--- src/rtl/cpu_pkg.sv ---
// Shared CPU definitions: boot vector, code-region encodings, fetch FSM states.
package cpu_pkg;

  // Boot vector lives in BIOS space.
  localparam logic [31:0] RESET_PC_DEFAULT = 32'h4000_0000;

  // pc[31:28] region tags for the two executable regions.
  localparam logic [3:0] REGION_IC   = 4'h1;
  localparam logic [3:0] REGION_BIOS = 4'h4;

  typedef enum logic [1:0] {
    BOOT = 2'd0,
    RUN  = 2'd1,
    HALT = 2'd2
  } fetch_state_t;

  // A fetch address is legal only inside IC/BIOS space and word aligned.
  function automatic logic pc_is_legal(input logic [31:0] pc);
    logic region_ok;
    region_ok = (pc[31:28] == REGION_IC) || (pc[31:28] == REGION_BIOS);
    return region_ok && (pc[1:0] == 2'b00);
  endfunction

endpackage

--- src/rtl/fetch_pc_legal.sv ---
// Combinational legality check for a fetch PC; also used by external checkers.
module fetch_pc_legal
  import cpu_pkg::*;
(
  input  logic [31:0] pc,
  output logic        legal
);

  // The middle address bits never influence legality.
  logic unused_mid;
  assign unused_mid = ^pc[27:2];

  // Region tag plus word alignment decide legality.
  always_comb begin
    legal = pc_is_legal(pc);
  end

endmodule

--- src/rtl/fetch_pc_gen.sv ---
// Fetch-stage PC generator: sequential advance, branch/jump redirects with a
// one-entry pending slot for held cycles, F->D register, and illegal-PC parking.
module fetch_pc_gen
  import cpu_pkg::*;
#(
  parameter logic [31:0] RESET_PC = RESET_PC_DEFAULT
) (
  input  logic        clk,
  input  logic        reset,
  input  logic        stall,
  input  logic        mem_wait,
  input  logic        redirect_valid,
  input  logic [31:0] redirect_pc,
  output logic [31:0] pc_f,
  output logic [31:0] pc_plus4_f,
  output logic [31:0] pc_d,
  output logic        valid_d,
  output logic        fetch_fault
);

  fetch_state_t state;
  logic         pend_v;
  logic [31:0]  pend_pc;
  logic         hold;
  logic         pc_f_legal;
  logic [31:0]  next_pc;

  assign hold       = stall | mem_wait;
  assign pc_plus4_f = pc_f + 32'd4;

  fetch_pc_legal u_legal (
    .pc    (pc_f),
    .legal (pc_f_legal)
  );

  // Next fetch PC on a free RUN cycle: live redirect, then pending, then +4.
  always_comb begin
    next_pc = pc_plus4_f;
    if (redirect_valid)
      next_pc = redirect_pc;
    else if (pend_v)
      next_pc = pend_pc;
  end

  // Fetch FSM with the PC, pending-redirect and decode registers.
  always_ff @(posedge clk or posedge reset) begin
    if (reset) begin
      state       <= BOOT;
      pc_f        <= RESET_PC;
      pc_d        <= 32'd0;
      valid_d     <= 1'b0;
      fetch_fault <= 1'b0;
      pend_v      <= 1'b0;
      pend_pc     <= 32'd0;
    end else begin
      case (state)
        BOOT: begin
          // One settling cycle; an early redirect is kept rather than lost.
          valid_d <= 1'b0;
          state   <= RUN;
          if (redirect_valid) begin
            pend_v  <= 1'b1;
            pend_pc <= redirect_pc;
          end
        end

        RUN: begin
          if (hold) begin
            // Everything freezes; the newest redirect wins the pending slot.
            if (redirect_valid) begin
              pend_v  <= 1'b1;
              pend_pc <= redirect_pc;
            end
          end else if (pc_f_legal) begin
            // Delay slot: the instruction at pc_f is always handed to decode.
            pc_d    <= pc_f;
            valid_d <= 1'b1;
            pc_f    <= next_pc;
            pend_v  <= 1'b0;
          end else begin
            // Illegal fetch: park here; any pending target is abandoned.
            valid_d     <= 1'b0;
            fetch_fault <= 1'b1;
            pend_v      <= 1'b0;
            state       <= HALT;
          end
        end

        HALT: begin
          // Only a fresh redirect releases the front end, even under hold.
          valid_d <= 1'b0;
          pend_v  <= 1'b0;
          if (redirect_valid) begin
            pc_f        <= redirect_pc;
            fetch_fault <= 1'b0;
            state       <= RUN;
          end
        end

        default: state <= BOOT;
      endcase
    end
  end

endmodule

--- config.mk ---
export PLATFORM = asap7
export DESIGN_NAME = fetch_pc_gen
export DESIGN_NICKNAME = d
export VERILOG_FILES = /design/src/rtl/cpu_pkg.sv /design/src/rtl/fetch_pc_legal.sv /design/src/rtl/fetch_pc_gen.sv
export SDC_FILE = /design/constraint.sdc
export NUM_CORES = 1
export LEC_CHECK = 0
export BUFFER_PORTS_ARGS = -buffer_cell BUFx2_ASAP7_75t_R
export CAP_MARGIN = 15
export CORE_ASPECT_RATIO = 1.75
export CORE_MARGIN = 1.2
export CORE_UTILIZATION = 55
export CORNER = BC
export DETAILED_ROUTE_END_ITERATION = 10
export PLACE_DENSITY = 0.81
export RECOVER_POWER = 50
export SLEW_MARGIN = 30
export SYNTH_ARGS = -nofsm -noshare
export SYNTH_HDL_FRONTEND = slang
export SYNTH_HIERARCHICAL = 1
export SYNTH_MINIMUM_KEEP_SIZE = 0
export SYNTH_SLANG_ARGS = --single-unit
--- constraint.sdc ---
# times in ps, capacitances in fF
create_clock -name clk -period 625 [get_ports clk]
set_clock_uncertainty 15 [all_clocks]
set_input_delay 93.75 -clock clk [delete_from_list [all_inputs] [get_ports clk]]
set_output_delay 93.75 -clock clk [all_outputs]
set_load 10 [all_outputs]
# [Word level (Yosys, flattened, before mapping)]
# Index checks and enable logic that the tools add are counted.
[totals] regBits=101 input_bits=37 out_inout_bits=98 wordCells=57
[op_classes] n_addsub=1 eq_ne=9 mux=23 bitwise=2 n_reduce_logical=15
[ops] op="32-bit 2-to-1 mux" count=7
[ops] op="32-bit case mux with 2 select lines" count=2
[ops] op="32-bit by 3-bit adder with 32-bit output, second input constant" count=1
[ops] op="2-bit != test, second input constant" count=5
[ops] op="4-bit AND reduction" count=2
[ops] op="1-bit 2-to-1 mux" count=7
[ops] op="2-bit 2-to-1 mux" count=3
[ops] op="2-bit case mux with 3 select lines" count=1
[ops] op="3-bit AND reduction" count=2
[ops] op="2-bit nonzero test" count=3
[ops] op="4-bit by 1-bit == test with 1-bit output, second input constant" count=1
[ops] op="4-bit by 3-bit == test with 1-bit output, second input constant" count=1
[ops] op="2-bit logical NOT" count=2
[ops] op="1-bit case mux with 2 select lines" count=2
[ops] op="2-bit AND reduction" count=2
[ops] op="1-bit case mux with 3 select lines" count=1
[ops] op="3-bit nonzero test" count=1
[ops] op="2-bit by 1-bit == test with 1-bit output, second input constant" count=1
[ops] op="2-bit == test, second input constant" count=1
[ops] op="2-bit OR reduction" count=1
[ops] op="1-bit logical AND" count=1
[ops] op="1-bit logical OR" count=1
[ops] op="1-bit NOT" count=1
[ops] op="1-bit bitwise OR" count=1

# [Longest topological paths before layout]
[logic_depth] ltp_word=6 mapped_depth=10 mapped_depth_nobuf=9

# [Cells and area by module]
# The synthesis kept the hierarchy.
[by_module_without_submodules] mod="fetch_pc_gen" instances=1 cells_each=621 area_each_um2=85.380 seq_area_each_um2=38.287
[by_module_without_submodules] mod="fetch_pc_legal" instances=1 cells_each=3 area_each_um2=0.408 seq_area_each_um2=0.000

# [Least setup slack after synthesis]
# OpenSTA, ideal clock, no wires.
[synth_timing] kind="register to output" start="reg pc_f[2]" end="out pc_plus4_f[31]" t_arrival_ps=281.6 t_required_ps=516.2 setup_slack_ps=234.6 path_stages_with_launch=6 n_path_buf=0 path_cell_list="DFFASRHQNx1 -> OR5x2 -> OR5x1 -> OR4x2 -> OR3x2 -> XNOR2x2"
[synth_between] elab_chain_cells=1
[synth_rtl] element="start: declaration" line_no="fetch_pc_gen.sv:14" text="output logic [31:0] pc_f,"
[synth_rtl] element="start signal: assignment" line_no="fetch_pc_gen.sv:78" text="pc_f <= next_pc;"
[synth_rtl] element="start signal: assignment" line_no="fetch_pc_gen.sv:94" text="pc_f <= redirect_pc;"
[synth_rtl] element="32-bit by 3-bit adder with 32-bit output" line_no="fetch_pc_gen.sv:29" text="assign pc_plus4_f = pc_f + 32'd4;"
[synth_rtl] element="end: declaration" line_no="fetch_pc_gen.sv:15" text="output logic [31:0] pc_plus4_f,"
# Every way passes these cells.

# [Worst setup path after layout]
[layout_timing] start="reg pc_f[3]" end="out pc_plus4_f[31]"
# The elaborated chain is that of the path after synthesis.

==> impl_metrics.py <==
metrics = {
    "cts": {
        "clk_pin_slew_ps": 23,
        "cts_setup_buffers": 0,
        "hold_buffers": 0,
        "cts.sinks": 101,
        "numCtsBuffers": 9,
        "postCtsResizedCells": 0,
        "cts_root_buffer": "BUFx4",
        "cts_tree": "done",
        "cts_max_level": 3,
        "clock_latency_ps": 50,
        "clk_path_buf_depth": 2,
    },
    "global_routing": {
        "grtUsageTotal_pct": 10.3,
        "grt_pass1_wl_mm": 3.00,
        "use_m3_pct": 21.2,
        "grt_pass1_vias": 5850,
        "use_m2_pct": 23.1,
        "grt_max_degree": 65,
        "gr-total-overflow": 0,
        "use_m4_pct": 2.66,
        "grt_busiest_layer": "M2",
    },
    "worst_setup_path": {
        "crit_chain": "OR5x2, OR5x1, OR4x2, OR3x2, XNOR2x2, BUFx2",
        "cp_slowest_cell": "DFFASRHQNx1",
        "critPathCaptureType": "output port",
        "reg2reg_depth": 9,
        "r2r_start": "pc_f[28]",
        "reg2reg_to": "pc_f[12]",
        "cp.arrival_ps": 340,
        "r2r_slack_ps": 272,
        "cp.required_ps": 516,
        "critPathMaxStageDelay_ps": 61,
        "critPathTopFamily": "simple AND/OR/NAND/NOR gates",
        "cp.buffers_inverters": 1,
        "crit_type": "flop to output port",
        "worstPathMaxFanout": 6,
        "critPathLaunchType": "flop",
    },
    "floorplan": {
        "ioPinCount": 135,
        "start_util_pct": 56.4,
        "rows": 60,
        "fp.dieArea_um2": 224,
        "dieHeight_um": 18.9,
        "die_x_um": 11.8,
        "core-area_um2": 152,
    },
    "yosys": {
        "avgSynthCellArea_um2": 0.137,
        "synthArstFlopShare_pct": 100,
        "syn_area_um2": 85.8,
        "synthCells": 624,
        "yosysUniqueCellTypes": 38,
        "synth_seq_cells": 101,
        "yosysTopAreaCell": "DFFASRHQNx1",
        "yosysTopAreaCellShare_pct": 44.6,
        "synthTopCellsByArea": "DFFASRHQNx1 45%, OA21x2 11%, NAND2x1 8.3%",
        "ys_warn_count": 33,
        "yosysSeqAreaShare_pct": 44.6,
        "ys.flop_type": "DFFASRHQNx1",
    },
    "place": {
        "place.gp.congestion": 0.593,
        "portBuffers": 134,
        "postPlaceCellArea_um2": 100,
        "place_hpwl_mm": 1.46,
    },
    "drt": {
        "wl_per_cell_um": 2.04,
        "wl_m2_um": 630,
        "wl_m3_um": 975,
        "dr.first_iter.drc_count": 174,
        "totalWireLength_mm": 1.94,
        "ant_nets": 0,
        "avgViaCountPerCell": 6.80,
        "vias": 6478,
        "wl_m4_um": 232,
        "first_pass_iters": 4,
        "drcViolationCount": 0,
    },
    "worst_hold_path": {
        "hold_path.class": "flop to flop",
        "worstHoldPathCells": 1,
        "min_from": "fetch_fault",
        "min_to": "fetch_fault",
    },
    "timing": {
        "slew_headroom_pct": 32.4,
        "worst_slew_pin_slew_ps": 216,
        "finalCritPeriodShare_pct": 71.8,
        "setup_violations": 0,
        "fin_crit_ps": 449,
        "rsz0062_at_grt": "no",
        "max_freq_mhz": 2230,
        "hold_viol_final": 0,
        "setup-tns-final_ps": 0,
        "finalMaxSlewViolations": 0,
    },
    "run_status": {
        "run_status": "finished, final reports clean",
    },
    "layout": {
        "drive_gt1_share_pct": 37.7,
        "fin_area_um2": 103,
        "synthToLayoutAreaGrowth_pct": 19.8,
        "n_antenna_cell": 0,
        "fin_nets": 865,
    },
    "power_and_ir_drop": {
        "leakage_nw": 54.1,
        "ir_worst_vdd_mv": 5.55,
        "power_density_nw_per_um2": 12400,
    },
    "flow_run": {
        "timing.max_cap.violations": 0,
    },
}
-- state kept, by name, summed over array words and instances, names as in the netlist --
name and flops:
pc_d 32, pc_f 32, pend_pc 32, state 2, fetch_fault 1, pend_v 1
valid_d 1
-- synthesized netlist by cell type (all sizes together), types with 2 or more instances --
cell type	n
DFFASRHQN	101
OA21	89
INV	87
NAND2	81
BUF	47
OR3	37
AO21	34
XNOR2	23
NOR2	20
OA211	19
AND2	11
OR4	11
AND3	8
AOI21	8
OR2	8
AOI22	6
OAI21	6
OR5	6
AO22	5
AO221	4
OAI22	4
NOR3	2
-- layer usage --
metal	vias to the layer above	share of wire, %
M1	2364	-
M2	3518	32
M3	498	50
M4	98	12
M5	0	5.3
M6	0	0
M7	-	0
-- layout by cell type, fill, tap and decap left out, types with 5 or more instances in the layout --
| master | instances |
|---|---|
| BUFx2 | 137 |
| DFFASRHQNx1 | 101 |
| TIEHIx1 | 101 |
| OA21x2 | 89 |
| INVx1 | 87 |
| NAND2x1 | 81 |
| OR3x1 | 35 |
| AO21x1 | 34 |
| XNOR2x2 | 23 |
| NOR2x1 | 20 |
| OA211x2 | 19 |
| OR4x1 | 10 |
| AND2x2 | 10 |
| BUFx4 | 9 |
| AOI21x1 | 8 |
| AND3x1 | 8 |
| OR2x2 | 8 |
| OAI21x1 | 6 |
| AOI22x1 | 6 |
| OR5x1 | 5 |
-- power breakdown --
group	switching (mW)	leakage (nW)	internal, mW
combinational	0.484	40.8	0.244
sequential	0.0888	11.5	0.294
clock	0.0831	1.73	0.0774
-- stage by stage --
| stage | setup slack (ps) | utilization (%) | power (mW) | cells | hold WS [ps] |
|---|---|---|---|---|---|
| global route | 172 | 67.5 | 1.30 | 953 | 28.6 |
| global placement | 238 | 65.8 | 1.11 | 933 | 25.9 |
| CTS | 179 | 67.1 | 1.27 | 949 | 26.7 |
| finish | 176 | 67.5 | 1.27 | 953 | 26.4 |
| floorplan | 235 | - | 0.982 | 724 | 24.5 |
| detailed placement | 235 | 65.8 | 1.12 | 933 | 26.6 |
-- final cells by class --
type | count | area, um2
clock buffers | 13 | 1.79
clock inverters | 3 | 0.277
multi-input cells | 388 | 40.1
inverters | 87 | 3.81
flip-flops and latches | 101 | 38.3
repair buffers | 140 | 10.6
fillers | 844 | 49.4
well taps | 120 | 3.50
tie cells | 101 | 4.42
-- worst max-delay path by stage --
stage,start,endpoint,cells after the start
final,pc_f[3],pc_plus4_f[31],6
after floorplan,pc_f[2],pc_plus4_f[31],5
after detailed placement,pc_f[3],pc_plus4_f[31],6
after global routing,pc_f[3],pc_plus4_f[31],6
after global placement,pc_f[3],pc_plus4_f[31],6
after CTS,pc_f[3],pc_plus4_f[31],6
-- logic make-up (layout without fill, tap and decap cells) --
family,count (synthesis),count (layout),synth area share [%]
and+or+nand+nor,185,185,19.7
other,1,101,0.0510
xor gates and xnor gates,24,24,4.49
buffers and inverters,134,243,8.53
AOI/OAI and AO/OA,179,179,22.6
DFF,101,101,44.6
Note: power is estimated with default switching activity, not from simulation.
